$ cat config.mk
export PLATFORM = asap7
export DESIGN_NAME = wr_ptr_ctrl
export DESIGN_NICKNAME = d
export VERILOG_FILES = /design/src/rtl/fifo_pkg.sv /design/src/rtl/gray2bin.sv /design/src/rtl/wr_ptr_ctrl.sv
export SDC_FILE = /design/constraint.sdc
export NUM_CORES = 1
export LEC_CHECK = 0
export BUFFER_PORTS_ARGS = -buffer_cell BUFx2_ASAP7_75t_R
export CORE_ASPECT_RATIO = 1.5
export CORE_MARGIN = 2
export CORE_UTILIZATION = 50
export CORNER = BC
export DETAILED_ROUTE_END_ITERATION = 12
export PLACE_DENSITY = 0.77
export SLEW_MARGIN = 10
export SYNTH_ARGS = -nofsm -noshare
export SYNTH_HDL_FRONTEND = slang
export SYNTH_SLANG_ARGS = --single-unit
$ cat constraint.sdc
# times in ps, capacitances in fF
create_clock -name wclk -period 860 [get_ports wclk]
set_input_delay 172 -clock wclk [delete_from_list [all_inputs] [get_ports wclk]]
set_output_delay 172 -clock wclk [all_outputs]
set_load 0.5 [all_outputs]
$ cat src/rtl/fifo_pkg.sv
// fifo_pkg: shared FIFO sizing constants and Gray/binary pointer conversions.
package fifo_pkg;
  localparam int ADDR_SIZE_DEF = 4;
  localparam int DEPTH = 2 ** ADDR_SIZE_DEF;
  localparam int PTR_MAXW = 13;
  function automatic logic [PTR_MAXW-1:0] bin_to_gray(input logic [PTR_MAXW-1:0] b);
    return b ^ (b >> 1);
  endfunction
  function automatic logic [PTR_MAXW-1:0] gray_to_bin(input logic [PTR_MAXW-1:0] g);
    logic [PTR_MAXW-1:0] b;
    b[PTR_MAXW-1] = g[PTR_MAXW-1];
    for (int i = PTR_MAXW - 2; i >= 0; i--) b[i] = b[i+1] ^ g[i];
    return b;
  endfunction
endpackage

$ cat src/rtl/gray2bin.sv
// gray2bin: combinational Gray-to-binary converter of parametrised width.
module gray2bin
  import fifo_pkg::*;
#(
  parameter int W = ADDR_SIZE_DEF + 1
) (
  input  logic [W-1:0] gray,
  output logic [W-1:0] bin
);
  assign bin = W'(gray_to_bin(PTR_MAXW'(gray)));
endmodule

$ cat src/rtl/wr_ptr_ctrl.sv
// wr_ptr_ctrl: FIFO write-side pointer, full/almost-full/level and sticky overflow tracking.
module wr_ptr_ctrl
  import fifo_pkg::*;
#(
  parameter int ADDR_SIZE = ADDR_SIZE_DEF
) (
  input  logic                 wclk,
  input  logic                 wrst,
  input  logic                 winc,
  input  logic [ADDR_SIZE:0]   wq2_rptr,
  input  logic [ADDR_SIZE:0]   afull_thresh,
  input  logic                 wovf_clr,
  output logic                 wen,
  output logic [ADDR_SIZE-1:0] waddr,
  output logic [ADDR_SIZE:0]   wptr,
  output logic                 wfull,
  output logic                 walmost_full,
  output logic                 woverflow,
  output logic [ADDR_SIZE:0]   wlevel
);
  localparam int W = ADDR_SIZE + 1;
  logic [W-1:0] wbin_q, wbin_d, wptr_q, wptr_d, wlevel_q, wlevel_d, rbin;
  logic wfull_q, wfull_d, wafull_q, wafull_d, wovf_q, wovf_d;
  gray2bin #(.W(W)) u_rptr_g2b (.gray(wq2_rptr), .bin(rbin));
  assign wen = winc & ~wfull_q;
  always_comb begin
    wbin_d   = wbin_q + {{ADDR_SIZE{1'b0}}, wen};
    wptr_d   = W'(bin_to_gray(PTR_MAXW'(wbin_d)));
    // full when the write pointer is one lap ahead: Gray form flips the top two bits
    wfull_d  = wptr_d == {~wq2_rptr[W-1:W-2], wq2_rptr[W-3:0]};
    wlevel_d = wbin_d - rbin;
    wafull_d = wlevel_d >= afull_thresh;
    wovf_d   = (winc & wfull_q) | (wovf_q & ~wovf_clr);
  end
  always_ff @(posedge wclk) begin
    if (wrst) begin
      wbin_q   <= '0;
      wptr_q   <= '0;
      wlevel_q <= '0;
      wfull_q  <= 1'b0;
      wafull_q <= 1'b0;
      wovf_q   <= 1'b0;
    end else begin
      wbin_q   <= wbin_d;
      wptr_q   <= wptr_d;
      wlevel_q <= wlevel_d;
      wfull_q  <= wfull_d;
      wafull_q <= wafull_d;
      wovf_q   <= wovf_d;
    end
  end
  assign waddr        = wbin_q[ADDR_SIZE-1:0];
  assign wptr         = wptr_q;
  assign wlevel       = wlevel_q;
  assign wfull        = wfull_q;
  assign walmost_full = wafull_q;
  assign woverflow    = wovf_q;
endmodule

==> results_dict.tcl, run 1 <==
set metrics [dict create \
    diodes 0 \
    path_buf_inv 2 \
    gp_congestion 0.538 \
    numCtsBuffers 3 \
    grt_pass1_wl_um 482 \
    outcome "finished clean" \
    cp-end-kind "flip-flop" \
    crit_required_ps 882 \
    chipWidth_um 8.62 \
    drive_gt1_frac 0.529 \
    rrSetupSlack_ps 562 \
    cts_tree "built" \
    wl_um 297 \
    hpwlAfterDp_um 259 \
    worst_slew_margin_rel 0.817 \
    slew_violations 0 \
    worstPathMaxFanout 6 \
    stdcell_area_sq_um 19.9 \
    grt_usage 0.0394 \
    dp_cells 201 \
    min-delay-start "woverflow" \
    n_fill_cell 181 \
    wl_per_cell_um 1.45 \
    path_class "input port to flip-flop" \
    cts.sinks 17 \
    p_leak_nw 12.5 \
    path_common_cell "XNOR2x2" \
    multi_input_area_sq_um 9.56 \
    postCtsSetupBuffers 0 \
    cts.repair.resized 0 \
    wl_m3_um 150 \
    synthDistinctLibCells 35 \
    yosysWarnings 1 \
    portBuffers 31 \
    rsz0062_at_grt "no" \
    m4_length_um 27 \
    hold_path.class "flip-flop to flip-flop" \
    first_global_vias 1082 \
    h-tree-depth 1 \
    synth_seq_cells 17 \
    via_per_inst 5.08 \
    cp_slowest_cell "XNOR2x2" \
    reg2regPathDepth 11 \
    core_region_area_sq_um 30.6 \
    drtPass1Iterations 2 \
    vdd_drop_max_v 0.00109 \
    num_vias 1041 \
    final_net_count 172 \
    wl_m2_um 100 \
    placed_area_sq_um 19.6 \
    tns_ps 0 \
    ant_nets 0 \
    clk_latency_ps 33 \
    reg2reg_from "wfull" \
    finalHoldViolations 0 \
    cap_viol_max_count 0 \
    syn_nets 137 \
    route.detailed.drc 0 \
    syn_inst 121 \
    rr_endpoint "walmost_full" \
    powerDensity_nw_per_um2 4570 \
    fmax_mhz 2290 \
    holdBufCountCts 0 \
    worstHoldPathCells 3 \
    whs_endpoint "woverflow" \
    cts-root-buf "BUFx2" \
    floorplan.initialDensity 0.522 \
    setup_viol 0 \
    clkTransAtPathRegs_ps 21 \
    tightest_slew_ps 58.6 \
    critPathTopFamily "XOR/XNOR gates" \
    skew_ps 2.52 \
    finalCriticalPeriod_ps 437 \
    final_common_cell "BUFx2" \
    drt_iter0_drc 35 \
    clock_path_buffers 2 \
    crit_arrival_ps 459 \
    startpoint_type "input port" \
    grt_max_degree 14 \
    dieArea_sq_um 94.1 \
    rows 25 \
    layout_common_cells "BUFx2 (35), INVx1 (21), DFFHQNx1 (17)" \
    io_pins 32 \
    avgSynthCellArea_sq_um 0.132 \
    seq_area_sq_um 4.96 \
    die_h_um 10.9 \
    synth_sequential_area_ratio 0.310 \
    syn_to_final_growth_pct 24.4 \
    period_share 0.508 \
    overflow 0 \
    slowest_delay_ps 32 \
    fin_cells 205 \
    synth_area_sq_um 16.0 \
    cp_cell_sequence "BUFx2, XNOR2x2, XOR2x2, INVx2, XNOR2x2, NAND2x1, FAx1, FAx1, XOR2x2, XNOR2x2, MAJx2, AO21x1, OAI22x1" \
]
[registers in the layout, indices dropped and copies added (netlist names)]
register,count
walmost_full,1
wfull,1
woverflow,1
wlevel,5
wptr,4
wbin_q,5
[power breakdown]
part | switching (W) | leakage [nW] | internal, W | total (W)
combinational | 0.0000173 | 9.54 | 0.0000215 | 0.0000388
clock | 0.00000947 | 0.174 | 0.00000622 | 0.0000157
sequential | 0.00000140 | 2.75 | 0.0000349 | 0.0000363
total | 0.0000282 | 12.5 | 0.0000626 | 0.0000908
[area by class of cell]
type	count	area share
repair buffers	31	0.114
inverters	27	0.0675
clock buffers	4	0.0147
flip-flops and latches	17	0.249
well taps	50	0.0734
multi-input cells	76	0.481
[metrics by stage]
step / utilization / hold WS, ps / total power [W] / setup slack [ps]
2_1_floorplan: - / 54.2 / 0.0000689 / 413
3_3_place_gp: 0.640 / 55.3 / 0.0000762 / 393
3_5_place_dp: 0.640 / 55.6 / 0.0000767 / 388
4_1_cts: 0.649 / 56.2 / 0.0000914 / 423
5_1_grt: 0.649 / 59.3 / 0.0000941 / 415
6_report: 0.649 / 56.2 / 0.0000908 / 423
[cell usage after synthesis (all sizes together)]
master	number	share of area
INV	27	0.084
DFFHQN	17	0.31
XNOR2	16	0.16
NOR2	11	0.060
AND2	10	0.055
XOR2	6	0.061
AND3	4	0.022
NAND2	3	0.020
OR2	3	0.016
AND5	2	0.015
AO21	2	0.011
AO221	2	0.019
AO22	2	0.016
FA	2	0.026
AND4	1	0.0064
AO211	1	0.015
AO31	1	0.015
AO32	1	0.0073
AOI21	1	0.0073
BUF	1	0.0073
MAJ	1	0.0082
OA211	1	0.0073
OA21	1	0.0064
OA31	1	0.014
OAI21	1	0.0073
OAI22	1	0.0091
OR3	1	0.0055
OR4	1	0.0073
[per-layer routing]
| metal | track usage | vias up | share of wire |
|---|---|---|---|
| M7 | 0 | - | 0 |
| M6 | 0 | 0 | 0 |
| M5 | 0.0218 | 0 | 0.064 |
| M4 | 0.0195 | 19 | 0.091 |
| M3 | 0.0828 | 51 | 0.51 |
| M2 | 0.0680 | 535 | 0.34 |
| M1 | - | 436 | - |
[worst max-delay path by stage]
stage,from,cells after the start,end
final,wq2_rptr[4],13,walmost_full
after global routing,wq2_rptr[4],13,walmost_full
after CTS,wq2_rptr[4],13,walmost_full
after detailed placement,wq2_rptr[4],13,walmost_full
after global placement,wq2_rptr[4],13,walmost_full
after floorplan,wq2_rptr[4],12,walmost_full
[tightest hold or removal path, delay by kind of cell (launching register included)]
family	cells	cell delay, ps
buffers and inverters	1	7
and+or+nand+nor	1	13
AOI/OAI and AO/OA	1	13
DFF	1	37
[cell families (layout without fill, tap and decap cells)]
kind of cell / count (synthesis) / count (layout) / synth area share
simple gates: 36 / 36 / 0.207
compound gates: 15 / 15 / 0.134
flops: 17 / 17 / 0.310
fa+ha+maj: 3 / 3 / 0.0338
buf+inv: 28 / 62 / 0.0912
xor+xnor: 22 / 22 / 0.224
(Power assumes the default switching activity.)
==> inputs of run 2 (changes only) <==
clock period = 415 ps   (was 860 ps; I/O delays follow)
==> results_dict.tcl, run 2 (synthesis gave the netlist of run 1 again) <==
set metrics [dict create \
    gp_congestion 0.538 \
    cp-end-kind "flip-flop" \
    skew_ps 2.29 \
    hold_path.class "flip-flop to flip-flop" \
    critPathTopFamily "XOR/XNOR gates" \
    core_region_area_sq_um 30.6 \
    fin_ws_ps 67.0 \
    min-delay-start "woverflow" \
    die_h_um 10.9 \
    postCtsSetupBuffers 0 \
    route.detailed.drc 0 \
    clkPwrFrac 0.173 \
    diodes 0 \
    reg2reg_from "wfull" \
    drive_gt1_frac 0.529 \
    finalCriticalPeriod_ps 348 \
    p_comb_frac 0.427 \
    slew_violations 0 \
    finalHoldViolations 0 \
    drtPass1Iterations 2 \
    holdBufCountCts 0 \
    crit_arrival_ps 369 \
    period_share 0.839 \
    outcome "finished clean" \
    clkTransAtPathRegs_ps 21 \
    path_class "input port to flip-flop" \
    cp_slowest_cell "XNOR2x2" \
    final_common_cell "BUFx2" \
    grt_pass1_wl_um 492 \
    drt_iter0_drc 19 \
    syn_to_final_growth_pct 24.4 \
    hpwlAfterDp_um 258 \
    tns_ps 0 \
    n_fill_cell 185 \
    portBuffers 31 \
    wl_um 304 \
    internal_power_w 0.000130 \
    worstPathMaxFanout 6 \
    crit_cells 13 \
    slowest_delay_ps 32 \
    wl_per_cell_um 1.48 \
    seqPwrFrac 0.399 \
    grt_usage 0.0403 \
    tightest_slew_ps 57.7 \
    cap_viol_max_count 0 \
    dp_slack_ps 33.4 \
    p_leak_nw 12.5 \
    rsz0062_at_grt "no" \
    startpoint "wq2_rptr[4]" \
    first_global_vias 1104 \
    dieArea_sq_um 94.1 \
    reg2regPathDepth 11 \
    grt_max_degree 14 \
    final_net_count 172 \
    p_total_w 0.000188 \
    clk_latency_ps 33 \
    worstHoldPathCells 3 \
    numCtsBuffers 3 \
    overflow 0 \
    floorplan.initialDensity 0.522 \
    cts_tree "built" \
    ant_nets 0 \
    stdcell_area_sq_um 19.9 \
    switchingPower_w 0.0000587 \
    finish.utilization 0.649 \
    startpoint_type "input port" \
    rows 25 \
    setup_viol 0 \
    vdd_drop_max_v 0.00226 \
    clock_path_buffers 2 \
    layout_common_cells "BUFx2 (35), INVx1 (21), DFFHQNx1 (17)" \
    path_buf_inv 2 \
    chipWidth_um 8.62 \
    crit_required_ps 436 \
    cts.repair.resized 0 \
    cp_cell_sequence "BUFx2, XNOR2x2, XOR2x2, INVx2, XNOR2x2, NAND2x1, FAx1, FAx1, XOR2x2, XNOR2x2, MAJx2, AO21x1, OAI22x1" \
    fmax_mhz 2870 \
    h-tree-depth 1 \
    path_common_cell "XNOR2x2" \
    num_vias 1061 \
    placed_area_sq_um 19.6 \
    io_pins 32 \
    cts.sinks 17 \
    cts-root-buf "BUFx2" \
    worst_slew_margin_rel 0.820 \
    via_per_inst 5.18 \
    p_sw_frac 0.312 \
    powerDensity_nw_per_um2 9480 \
]
-- run 2: cell counts in the layout (fill, tap and decap cells not counted) --
No cell type changed its count.
-- run 2: final timing paths --
path / end / slack, ps
setup / recovery: walmost_full / 67
hold / removal: woverflow / 56
setup reg to reg: walmost_full / 115
hold reg to reg: woverflow / 56
-- run 2: cell type report --
cell class	count	area, sq um	area share
Tap cell	50	1.46	0.0734
Inverter	27	1.34	0.0675
Timing Repair Buffer	31	2.26	0.114
Multi-Input combinational cell	76	9.56	0.481
Clock buffer	4	0.292	0.0147
Sequential cell	17	4.96	0.249
-- run 2: through the flow --
stage,hold slack (ps),std cells
floorplan,54.2,121
global placement,55.3,201
detailed placement,55.4,201
CTS,55.9,205
global route,59.4,205
finish,55.7,205
-- run 2: per-layer routing --
layer	GRT usage	wire length, um	share of wire
M4	0.0182	24	0.079
M2	0.0732	109	0.36
M3	0.0821	147	0.48
M5	0.0230	22	0.072
M7	0	0	0
M6	0	0	0
-- run 2: worst reg2reg max path, stage delays in order (launching register included) --
cell and delay [ps]:
DFFHQNx1 47, NAND2x2 14, INVx4 13, AND3x1 30
NOR2x1 19, FAx1 34, FAx1 24, XOR2x2 29
XNOR2x2 29, MAJx2 23, AO21x1 17, OAI22x1 9
-- run 2: power by group through the flow --
stage,logic [W],registers (W),clock network [W]
floorplan,0.0000653,0.0000774,0
global placement,0.0000802,0.0000777,0
detailed placement,0.0000810,0.0000778,0
CTS,0.0000813,0.0000753,0.0000329
global route,0.0000845,0.0000757,0.0000350
finish,0.0000805,0.0000752,0.0000327
==> inputs of run 3 (changes only) <==
CORE_UTILIZATION = 48   (was 50)
clock period = 300 ps   (was 415 ps; I/O delays follow)
==> results_dict.tcl, run 3 (synthesis gave the netlist of run 1 again) <==
set metrics [dict create \
    outcome "finished clean" \
    syn_to_final_growth_pct 35.7 \
    wl_per_cell_um 1.44 \
    first_global_vias 1181 \
    crit_arrival_ps 319 \
    chipWidth_um 8.71 \
    hold_slack_ps 43.1 \
    rows 25 \
    rrSetupSlack_ps 17 \
    route.detailed.drc 0 \
    tightest_slew_ps 58.6 \
    cp-end-kind "flip-flop" \
    p_leak_nw 14.1 \
    drive_gt1_frac 0.584 \
    overflow 0 \
    layout_common_cells "BUFx2 (31), INVx1 (21), BUFx3 (20)" \
    cts-root-buf "BUFx2" \
    num_vias 1129 \
    portBuffers 31 \
    rsz0062_at_grt "yes" \
    placed_area_sq_um 21.2 \
    wl_um 321 \
    grt_max_degree 14 \
    gp_congestion 0.526 \
    cts.sinks 17 \
    final_net_count 190 \
    period_share 0.993 \
    hpwlAfterDp_um 281 \
    path_class "input port to flip-flop" \
    final_common_cell "BUFx2" \
    postCtsSetupBuffers 0 \
    grt_usage 0.0425 \
    vdd_drop_max_v 0.00520 \
    fmax_mhz 3360 \
    die_h_um 11.1 \
    cap_viol_max_count 0 \
    slew_violations 0 \
    ant_nets 0 \
    cts_tree "built" \
    worstPathMaxFanout 3 \
    finalHoldViolations 0 \
    dieArea_sq_um 96.4 \
    drt_iter0_drc 42 \
    clkTransAtPathRegs_ps 24 \
    clk_latency_ps 33 \
    grt_pass1_wl_um 537 \
    clock_path_buffers 2 \
    drtPass1Iterations 2 \
    worst_slew_margin_rel 0.817 \
    diodes 0 \
    finalCriticalPeriod_ps 298 \
    h-tree-depth 1 \
    stdcell_area_sq_um 21.7 \
    crit_required_ps 321 \
    skew_ps 3.01 \
    floorplan.initialDensity 0.510 \
    cp_slowest_cell "FAx1" \
    numCtsBuffers 3 \
    powerDensity_nw_per_um2 13300 \
    slowest_delay_ps 32 \
    startpoint_type "input port" \
    core_region_area_sq_um 31.3 \
    io_pins 32 \
    setup_viol 0 \
    cp_cell_sequence "BUFx6f, XNOR2x2, XOR2x2, INVx2, XNOR2x2, NAND2x2, FAx1, INVx1, AND2x2, OA211x2, AO221x1, XOR2x2, AO21x1, OAI22x1" \
    via_per_inst 5.06 \
    hold_path.class "input port to flip-flop" \
]
==> run 3: cell count changes in the layout (fill, tap and decap cells not counted) <==
cell	previous run	this run
BUFx2	35	31
BUFx6f	0	2
NAND2x1	2	1
BUFx3	0	20
NAND2x2	1	2
==> run 3: worst paths after layout <==
check                  start      endpoint  depth (start not counted)
max              wq2_rptr[4]  walmost_full                         14
min          afull_thresh[4]  walmost_full                          3
max reg2reg        wbin_q[0]  walmost_full                         10
min reg2reg        woverflow     woverflow                          3
==> run 3: layout make-up <==
type / count / area (sq um)
Timing Repair Buffer: 49 / 4.01
Inverter: 27 / 1.34
Multi-Input combinational cell: 76 / 9.62
Tap cell: 50 / 1.46
Sequential cell: 17 / 4.96
Clock buffer: 4 / 0.292
Fill cell: 195 / 9.67
==> run 3: repair_timing <==
| item | CTS | global route |
|---|---|---|
| endpoints found under the hold margin | 0 | 0 |
| pin swaps | 11 | 2 |
| resized for setup | 8 | 0 |
| hold buffers | 0 | 0 |
| setup endpoints to repair | 1 | 1 |
==> run 3: power breakdown <==
group	total, W	internal [W]	switching, W
Combinational	0.000137	0.0000816	0.0000554
Sequential	0.000104	0.0000999	0.00000410
Clock	0.0000465	0.0000179	0.0000286
==> run 3: through the flow <==
stage                     utilization  setup slack (ps)  instances  total power [W]  setup TNS (ps)
final                           0.692              2.17        223         0.000287               0
after global routing            0.692             -3.50        223         0.000296           -3.50
after CTS                       0.692             0.213        223         0.000288               0
after detailed placement        0.677             -41.9        219         0.000244           -91.5
after global placement          0.677             -39.3        219         0.000243           -83.7
after floorplan                     -             -34.1        121         0.000199           -45.4
==> run 3: layer usage <==
metal  part of all wire  vias up  global-route usage  routed length [um]
M6                    0        0                   0                   0
M5                0.053        0              0.0172                  17
M1                    -      474                   -                   -
M7                    0        -                   0                   0
M2                 0.35      590              0.0766                 111
M3                 0.52       48              0.0932                 166
M4                0.081       17              0.0180                  26
==> run 3: worst max-delay path: cells and delay by family <==
kind / cells / cell delay [ps]
AOI/OAI and AO/OA: 4 / 71
xor gates and xnor gates: 4 / 97
buffers and inverters: 3 / 30
and+or+nand+nor: 2 / 26
adders and majority gates: 1 / 32
